<file path="config.mk">
export PLATFORM = ihp-sg13g2
export DESIGN_NAME = mcc_serial_subtractor
export DESIGN_NICKNAME = d
export VERILOG_FILES = /design/src/rtl/mcc_serial_subtractor.sv
export SDC_FILE = /design/constraint.sdc
export NUM_CORES = 1
export LEC_CHECK = 0
export ABC_AREA = 1
export ABC_CLOCK_PERIOD_IN_PS = 1250
export BUFFER_PORTS_ARGS = -buffer_cell sg13g2_buf_2
export CORE_MARGIN = 24
export CORE_UTILIZATION = 55
export CTS_CLUSTER_SIZE = 4
export DETAILED_ROUTE_END_ITERATION = 10
export HOLD_SLACK_MARGIN = 0.08
export MAX_ROUTING_LAYER = Metal4
export PLACE_DENSITY = 0.8
export SYNTH_ARGS = -nofsm -noshare
export SYNTH_HDL_FRONTEND = slang
export SYNTH_SLANG_ARGS = --single-unit
</file>
<file path="constraint.sdc">
create_clock -name clk -period 1.25 [get_ports clk]
set_input_delay 0.3125 -clock clk [delete_from_list [all_inputs] [get_ports clk]]
set_output_delay 0.3125 -clock clk [all_outputs]
set_load 0.01 [all_outputs]
</file>
<file path="src/rtl/mcc_serial_subtractor.sv">
// rtl/mcc_serial_subtractor.sv - bit-serial a - b (a + ~b + 1), LSB first, one bit per clock
module mcc_serial_subtractor #(
    parameter int WIDTH = 8
) (
    input  logic             clk,
    input  logic             rst,
    input  logic             start,
    input  logic [WIDTH-1:0] a,
    input  logic [WIDTH-1:0] b,
    output logic             busy,
    output logic             done,
    output logic [WIDTH-1:0] diff,
    output logic             borrow,
    output logic             zero,
    output logic             ovf
);

    localparam int CW = $clog2(WIDTH + 1);

    typedef enum logic [1:0] {
        S_IDLE = 2'd0,
        S_RUN  = 2'd1,
        S_DONE = 2'd2
    } state_t;

    state_t           state_q, state_d;
    logic [WIDTH-1:0] a_sh_q, a_sh_d;
    logic [WIDTH-1:0] b_sh_q, b_sh_d;
    logic [WIDTH-1:0] res_sh_q, res_sh_d;
    logic [CW-1:0]    cnt_q, cnt_d;
    logic             c_q, c_d;
    logic             a_msb_q, a_msb_d;
    logic             b_msb_q, b_msb_d;
    logic [WIDTH-1:0] diff_q, diff_d;
    logic             borrow_q, borrow_d;
    logic             zero_q, zero_d;
    logic             ovf_q, ovf_d;

    logic             nb;
    logic             s;
    logic             c_next;
    logic [WIDTH-1:0] res_full;

    // Full-adder slice on a + ~b; the carry register supplies the +1.
    assign nb       = ~b_sh_q[0];
    assign s        = a_sh_q[0] ^ nb ^ c_q;
    assign c_next   = (a_sh_q[0] & nb) | (c_q & (a_sh_q[0] ^ nb));
    assign res_full = {s, res_sh_q[WIDTH-1:1]};

    always_comb begin
        state_d  = state_q;
        a_sh_d   = a_sh_q;
        b_sh_d   = b_sh_q;
        res_sh_d = res_sh_q;
        cnt_d    = cnt_q;
        c_d      = c_q;
        a_msb_d  = a_msb_q;
        b_msb_d  = b_msb_q;
        diff_d   = diff_q;
        borrow_d = borrow_q;
        zero_d   = zero_q;
        ovf_d    = ovf_q;
        case (state_q)
            S_IDLE: begin
                if (start) begin
                    state_d  = S_RUN;
                    a_sh_d   = a;
                    b_sh_d   = b;
                    res_sh_d = '0;
                    cnt_d    = '0;
                    c_d      = 1'b1;
                    a_msb_d  = a[WIDTH-1];
                    b_msb_d  = b[WIDTH-1];
                end
            end
            S_RUN: begin
                res_sh_d = res_full;
                a_sh_d   = a_sh_q >> 1;
                b_sh_d   = b_sh_q >> 1;
                c_d      = c_next;
                cnt_d    = cnt_q + CW'(1);
                // Last bit: publish all results together on the done edge.
                if (cnt_q == CW'(WIDTH - 1)) begin
                    state_d  = S_DONE;
                    diff_d   = res_full;
                    borrow_d = ~c_next;
                    zero_d   = (res_full == '0);
                    ovf_d    = (a_msb_q != b_msb_q) && (res_full[WIDTH-1] != a_msb_q);
                end
            end
            S_DONE: begin
                state_d = S_IDLE;
            end
            default: begin
                state_d = S_IDLE;
            end
        endcase
    end

    always_ff @(posedge clk) begin
        if (rst) begin
            state_q  <= S_IDLE;
            a_sh_q   <= '0;
            b_sh_q   <= '0;
            res_sh_q <= '0;
            cnt_q    <= '0;
            c_q      <= 1'b1;
            a_msb_q  <= 1'b0;
            b_msb_q  <= 1'b0;
            diff_q   <= '0;
            borrow_q <= 1'b0;
            zero_q   <= 1'b0;
            ovf_q    <= 1'b0;
        end else begin
            state_q  <= state_d;
            a_sh_q   <= a_sh_d;
            b_sh_q   <= b_sh_d;
            res_sh_q <= res_sh_d;
            cnt_q    <= cnt_d;
            c_q      <= c_d;
            a_msb_q  <= a_msb_d;
            b_msb_q  <= b_msb_d;
            diff_q   <= diff_d;
            borrow_q <= borrow_d;
            zero_q   <= zero_d;
            ovf_q    <= ovf_d;
        end
    end

    assign busy   = (state_q != S_IDLE);
    assign done   = (state_q == S_DONE);
    assign diff   = diff_q;
    assign borrow = borrow_q;
    assign zero   = zero_q;
    assign ovf    = ovf_q;

endmodule
</file>
==> reports/results.ini, run 1 <==
[critical_path]
cp_max_fo = 8
cpPeakStageDelay_ns = 0.22
crit_path_end_kind = flop
crit_buf_inv = 3
path_cells = nand3_1 -> nor3_2 -> buf_2 -> inv_4 -> buf_1 -> nand2_1 -> a21oi_1
worstSetupStartpointType = flop
cpMaxStageDelayCell = dfrbpq_1
required_ns = 1.35
r2r_slack_ns = 0.20
path_class = flop to flop
path_delay_family = simple AND/OR/NAND/NOR gates
crit_arrival_ns = 1.15

[global_route]
grt_util_all_layers = 0.0788
grt_overflow = 0
grt_pass1_wl_mm = 10.2
grt_start_max_net_pins = 9
grt_pass1_vias = 1721
antenna_found_initial = 0

[drt]
wl_metal2_mm = 3.54
wl_metal4_um = 63
via_per_inst = 5.23
dr.first_iter.drc_count = 107
drc = 0
wl_mm = 6.35
dr_wl_metal3_mm = 2.75
vias = 1632
wl_per_cell_um = 20.3
postRouteAntennaNets = 0
first_pass_iters = 4

[die]
rows = 20
die_x_um = 129
start_util = 0.588
coreArea_sq_mm = 0.00606
io_pins = 32
die_area_sq_mm = 0.0165
nWellTaps = 0
die_height_um = 129

[clock_tree]
cts_sinks = 43
cts_buffers = 9
holdBufCountCts = 0
cts_htree_levels = 3
cts_root_buf = buf_4
postCtsResizedCells = 0
clk_latency_ns = 0.22
cts_setup_buffers = 0
clockBufferDepth = 2
cts_tree = built
cts.clk_slew.worst_paths_ns = 0.04

[timing]
drv_fanout = 0
hold_viol_final = 0
fmax_mhz = 952
slew_headroom = 0.914
period_needed_ns = 1.05
fin_skew_ns = 0.00522
setup_viol = 0
rsz0062_at_grt = false
worstMarginPinSlew_ns = 0.215
maxSlewViolCount = 0
period_share = 0.840
tns_ns = 0
worst_hold_slack_ns = 0.260

[pwr]
p_leak_nw = 118
irDropWorstVdd_mv = 9.68
cellPowerDensity_mw_per_mm2 = 613

[layout]
drive_above_1_share = 0.160
diodes = 0
synthToLayoutAreaGrowth_pct = 23.4
nets = 328

[outcome]
status = finished clean

[placed_design]
hpwl_mm = 4.99
io_buffers = 31
gp_routability_congestion = 0.581

[yosys]
syn-mean-instance-area_sq_um = 16.7
postSynthCellCount = 213
synth-seq-cells = 43
ys_top_cells_by_area = dfrbpq_1, nand2_1, a21oi_1
yosys.area.top_type = dfrbpq_1
netlist_area_sq_mm = 0.00357
yosysWarnings = 1
synth_top_area_share = 0.591
synth-main-ff-cell = dfrbpq_1
yosysSeqAreaShare = 0.591
ys_types = 23

[hold_path]
hp-class = input pin to flop

[job]
max_cap_violations = 0

[synth_stat cells, types with 2 or more instances]
master,n
nand3_1,8
inv_1,13
nand2_1,37
a21oi_1,28
xnor2_1,2
buf_1,7
nor2_2,2
nor3_1,2
nor2_1,14
dfrbpq_1,43
a22oi_1,13
nand2b_1,7
nor2b_1,4
inv_4,2
o21ai_1,23
[worst register-to-register path, stage delays in order (launching register included)]
cell	delay, ns
dfrbpq_1	0.22
nand3_1	0.15
nor3_2	0.15
buf_2	0.17
inv_4	0.06
buf_1	0.09
nand2_1	0.04
a21oi_1	0.05
[path summary, 6_finish.rpt]
path,end,startpoint,cells past startpoint
max,diff[6],cnt_q[0],7
min,a_sh_q[5],rst,2
max reg2reg,diff[6],cnt_q[0],7
min reg2reg,borrow,borrow,2
[sequential cells by signal (all words and copies together) (netlist names)]
| signal | flops |
|---|---|
| zero | 1 |
| ovf | 1 |
| state_q | 2 |
| borrow | 1 |
| c_q | 1 |
| b_sh_q | 8 |
| diff | 8 |
| b_msb_q | 1 |
| res_sh_q | 7 |
| a_msb_q | 1 |
| a_sh_q | 8 |
| cnt_q | 4 |
[metrics by stage]
stage          cells  cell area [sq um]  setup WS [ns]  utilization  total power [mW]
2_1_floorplan    255               3870          0.226            -              2.06
3_3_place_gp     298               4240          0.197        0.700              2.13
3_5_place_dp     298               4240          0.148        0.700              2.13
4_1_cts          312               4400          0.192        0.726              2.71
5_1_grt          312               4400         0.0878        0.726              2.79
6_report         312               4400          0.200        0.726              2.70
[logic make-up after synthesis]
| logic type | after synthesis | synth area share |
|---|---|---|
| simple gates | 77 | 0.175 |
| compound gates | 65 | 0.173 |
| flops | 43 | 0.591 |
| buf+inv | 25 | 0.0514 |
| xor+xnor | 2 | 0.00814 |
| other cells | 1 | 0.00204 |
[routing by layer]
layer   vias to the layer above  global-route usage  share of wire
Metal1                      910                   -              -
Metal2                      706               0.144           0.56
Metal3                       16              0.0890           0.43
Metal4                        0                   0         0.0099
Metal5                        -                   -              0
[report_power, final]
| part | switching [mW] | total (mW) | internal (mW) |
|---|---|---|---|
| clock | 0.309 | 0.586 | 0.277 |
| sequential | 0.0223 | 1.93 | 1.91 |
| combinational | 0.111 | 0.178 | 0.0667 |
[cell usage in the layout, fill, tap and decap left out]
cell type and count:
tiehi 43, inv_2 1, o21ai_1 23, buf_8 1, nor2_1 14, nor3_1 2, buf_4 9, inv_4 2
nand3_1 8, and3_1 1, a22oi_1 13, a21o_1 1, dfrbpq_1 43, buf_2 34, buf_1 17, nand2b_1 7
nor3_2 1, nor2_2 2, nand2_1 37, a21oi_1 28, xnor2_1 2, nor4_1 1, nor2b_1 4, inv_1 18
[area by class of cell]
type / count / area (sq um)
timing repair buffer: 52 / 455
clock inverter: 5 / 27.2
multi-input combinational: 144 / 1270
tie: 43 / 312
inverter: 16 / 99.8
clock buffer: 9 / 131
fill: 318 / 1660
sequential: 43 / 2110
No activity file was read; power rests on OpenSTA's default activity.
==> inputs of run 2 (changes only) <==
- ABC_AREA: 1 -> 0
- ABC_CLOCK_PERIOD_IN_PS: 1250 -> 900
- CORE_UTILIZATION: 55 -> 51
- PLACE_DENSITY: 0.8 -> 0.77
- clock period: 1.25 -> 0.9 ns (I/O delays scaled with it)
==> run 2 against run 1 <==
  * The flow now finishes with violations (setup timing)
  * Combinational power up 110%
  * Routed wire length up 14%
  * Die area up 13%
  * Sequential share of layout area down 7.7 points
  * Fmax up 5.3%
==> reports/results.ini, run 2 <==
[critical_path]
required_ns = 1.00
worstSetupStartpointType = flop
path_class = flop to flop
crit_arrival_ns = 1.10
r2r_slack_ns = -0.1
worstReg2RegEnd = diff[7]
reg2reg_from = state_q[1]
crit_path_end_kind = flop
cp_max_fo = 7
setup.worst_path.start = state_q[1]
crit_path_end = diff[7]
reg2reg_depth = 7

[placed_design]
hpwl_mm = 5.49
gp_routability_congestion = 0.577
io_buffers = 31
place_ws_ns = -0.0336

[die]
start_util = 0.544
die_x_um = 137
coreArea_sq_mm = 0.00734
die_area_sq_mm = 0.0186
io_pins = 32
die_height_um = 137
nWellTaps = 0
rows = 22

[pwr]
switching_share = 0.169
irDropWorstVdd_mv = 4.01
pwr-share-comb = 0.095
p_leak_nw = 166
p_int_mw = 3.22
p_total_mw = 3.87
cellPowerDensity_mw_per_mm2 = 737
p_switching_mw = 0.653
clkPwrFrac = 0.210
pwr-share-seq = 0.694

[yosys]
ys_types = 31
yosys.area.top_type = dfrbpq_1
ys_top_cells_by_area = dfrbpq_1, nor2_1, a22oi_1
synth-seq-cells = 43
synth_most_common_cell = nor2_1
postSynthCellCount = 247
yosysWarnings = 1
ys_top_cells_by_count = nor2_1, dfrbpq_1, a22oi_1
netlist_area_sq_mm = 0.00400
yosysSeqAreaShare = 0.527
syn-mean-instance-area_sq_um = 16.2
synth_top_area_share = 0.527
synth-main-ff-cell = dfrbpq_1

[timing]
hold_viol_final = 0
slew_headroom = 0.930
period_needed_ns = 0.997
period_share = 1.11
fmax_mhz = 1000
maxSlewViolCount = 0
setup_viol = 14
drv_fanout = 0
fin_skew_ns = 0.00333
layout_setup_ws_ns = -0.0973
rsz0062_at_grt = true
worstMarginPinSlew_ns = 0.175

[clock_tree]
clockBufferDepth = 2
cts_root_buf = buf_4
cts_buffers = 9
holdBufCountCts = 0
cts.clk_slew.worst_paths_ns = 0.05
cts_htree_levels = 3
cts_tree = built
clk_latency_ns = 0.22
cts_sinks = 43

[global_route]
grt_pass1_wl_mm = 11.3
antenna_found_initial = 0
grt_overflow = 0
grt_pass1_vias = 2014
grt_start_max_net_pins = 9
grt_util_all_layers = 0.0743

[drt]
wl_per_cell_um = 19.4
drc = 0
first_pass_iters = 4
via_per_inst = 5.12
wl_mm = 7.21
vias = 1900
postRouteAntennaNets = 0
dr.first_iter.drc_count = 90

[layout]
synthToLayoutAreaGrowth_pct = 31.5
nets = 387
diodes = 0
layout_common_cells = nor2_1, buf_2, tiehi
n_fill_cell = 329
drive_above_1_share = 0.313
mostFrequentLayoutCell = nor2_1

[job]
max_cap_violations = 0

[hold_path]
hp-class = input pin to flop

[outcome]
status = finished with violations
violations = setup timing

## run 2: cell types whose count changed after synthesis, moves of 5 or more
cell / change
a22oi_1: +12
inv_1: +5
nand2_1: -24
o21ai_1: -7
nand2_2: +8
nor2_1: +45
a21oi_1: -21
nand3_1: -5
a21oi_2: +8
## run 2: area by class of cell
type | count | area (sq um) | share of cell area
multi-input combinational | 167 | 1640 | 0.312
clock inverter | 5 | 27.2 | 0.00518
sequential | 43 | 2110 | 0.402
timing repair buffer | 85 | 927 | 0.176
inverter | 19 | 107 | 0.0204
clock buffer | 9 | 131 | 0.0248
tie | 43 | 312 | 0.0594
## run 2: per-stage QoR
stage	instances	setup TNS, ns	instance area, sq um	util	hold WS (ns)
CTS	369	-0.299	5090	0.693	0.190
finish	371	-0.989	5260	0.716	0.194
detailed placement	349	-0.145	4800	0.654	0.291
global route	371	-1.98	5260	0.716	0.189
global placement	349	-0.0167	4800	0.654	0.285
floorplan	289	0	4310	-	0.278
## run 2: logic make-up (layout without fill, tap and decap cells)
logic type,Yosys count,in the layout,share of synthesized area
AOI/OAI and AO/OA,57,57,0.152
xor gates and xnor gates,2,2,0.00726
buffers and inverters,36,118,0.0740
DFF,43,43,0.527
muxes,4,4,0.0191
other,1,43,0.00182
and+or+nand+nor,104,104,0.219
## run 2: metal layers
layer / vias to the layer above / GRT usage / wire length [um]
Metal5: - / - / 0
Metal4: 0 / 0 / 93
Metal3: 22 / 0.0837 / 3090
Metal2: 828 / 0.136 / 4030
Metal1: 1050 / - / -
## run 2: worst max-delay path, stage by stage, from the launching register on
cell and delay [ns]:
dfrbpq_2 0.20, buf_2 0.08, nand2b_2 0.12, buf_1 0.08, or3_2 0.20, buf_8 0.10
nor2_2 0.06, nor3_2 0.04
## run 2: power groups by stage
stage,logic (mW),clock network (mW),registers (mW)
after detailed placement,0.318,0,2.72
after global routing,0.409,0.910,2.69
after global placement,0.313,0,2.72
after CTS,0.331,0.838,2.69
after floorplan,0.213,0,2.71
final,0.369,0.814,2.69
## run 2: worst min-delay path by stage
stage	startpoint	end	slack [ns]	cells past startpoint
6_report	a[7]	a_sh_q[7]	0.19	3
5_1_grt	a[7]	a_sh_q[7]	0.19	3
4_1_cts	a[7]	a_sh_q[7]	0.19	3
3_5_place_dp	b_sh_q[7]	b_sh_q[7]	0.29	2
3_3_place_gp	zero	zero	0.29	2
2_1_floorplan	a_sh_q[7]	a_sh_q[7]	0.28	2
## run 2: timing repair
action	in CTS	in global routing
hold endpoints to repair	0	0
setup buffers	6	5
endpoints found under the setup margin	7	34
pin swaps	1	29
resized for setup	16	30
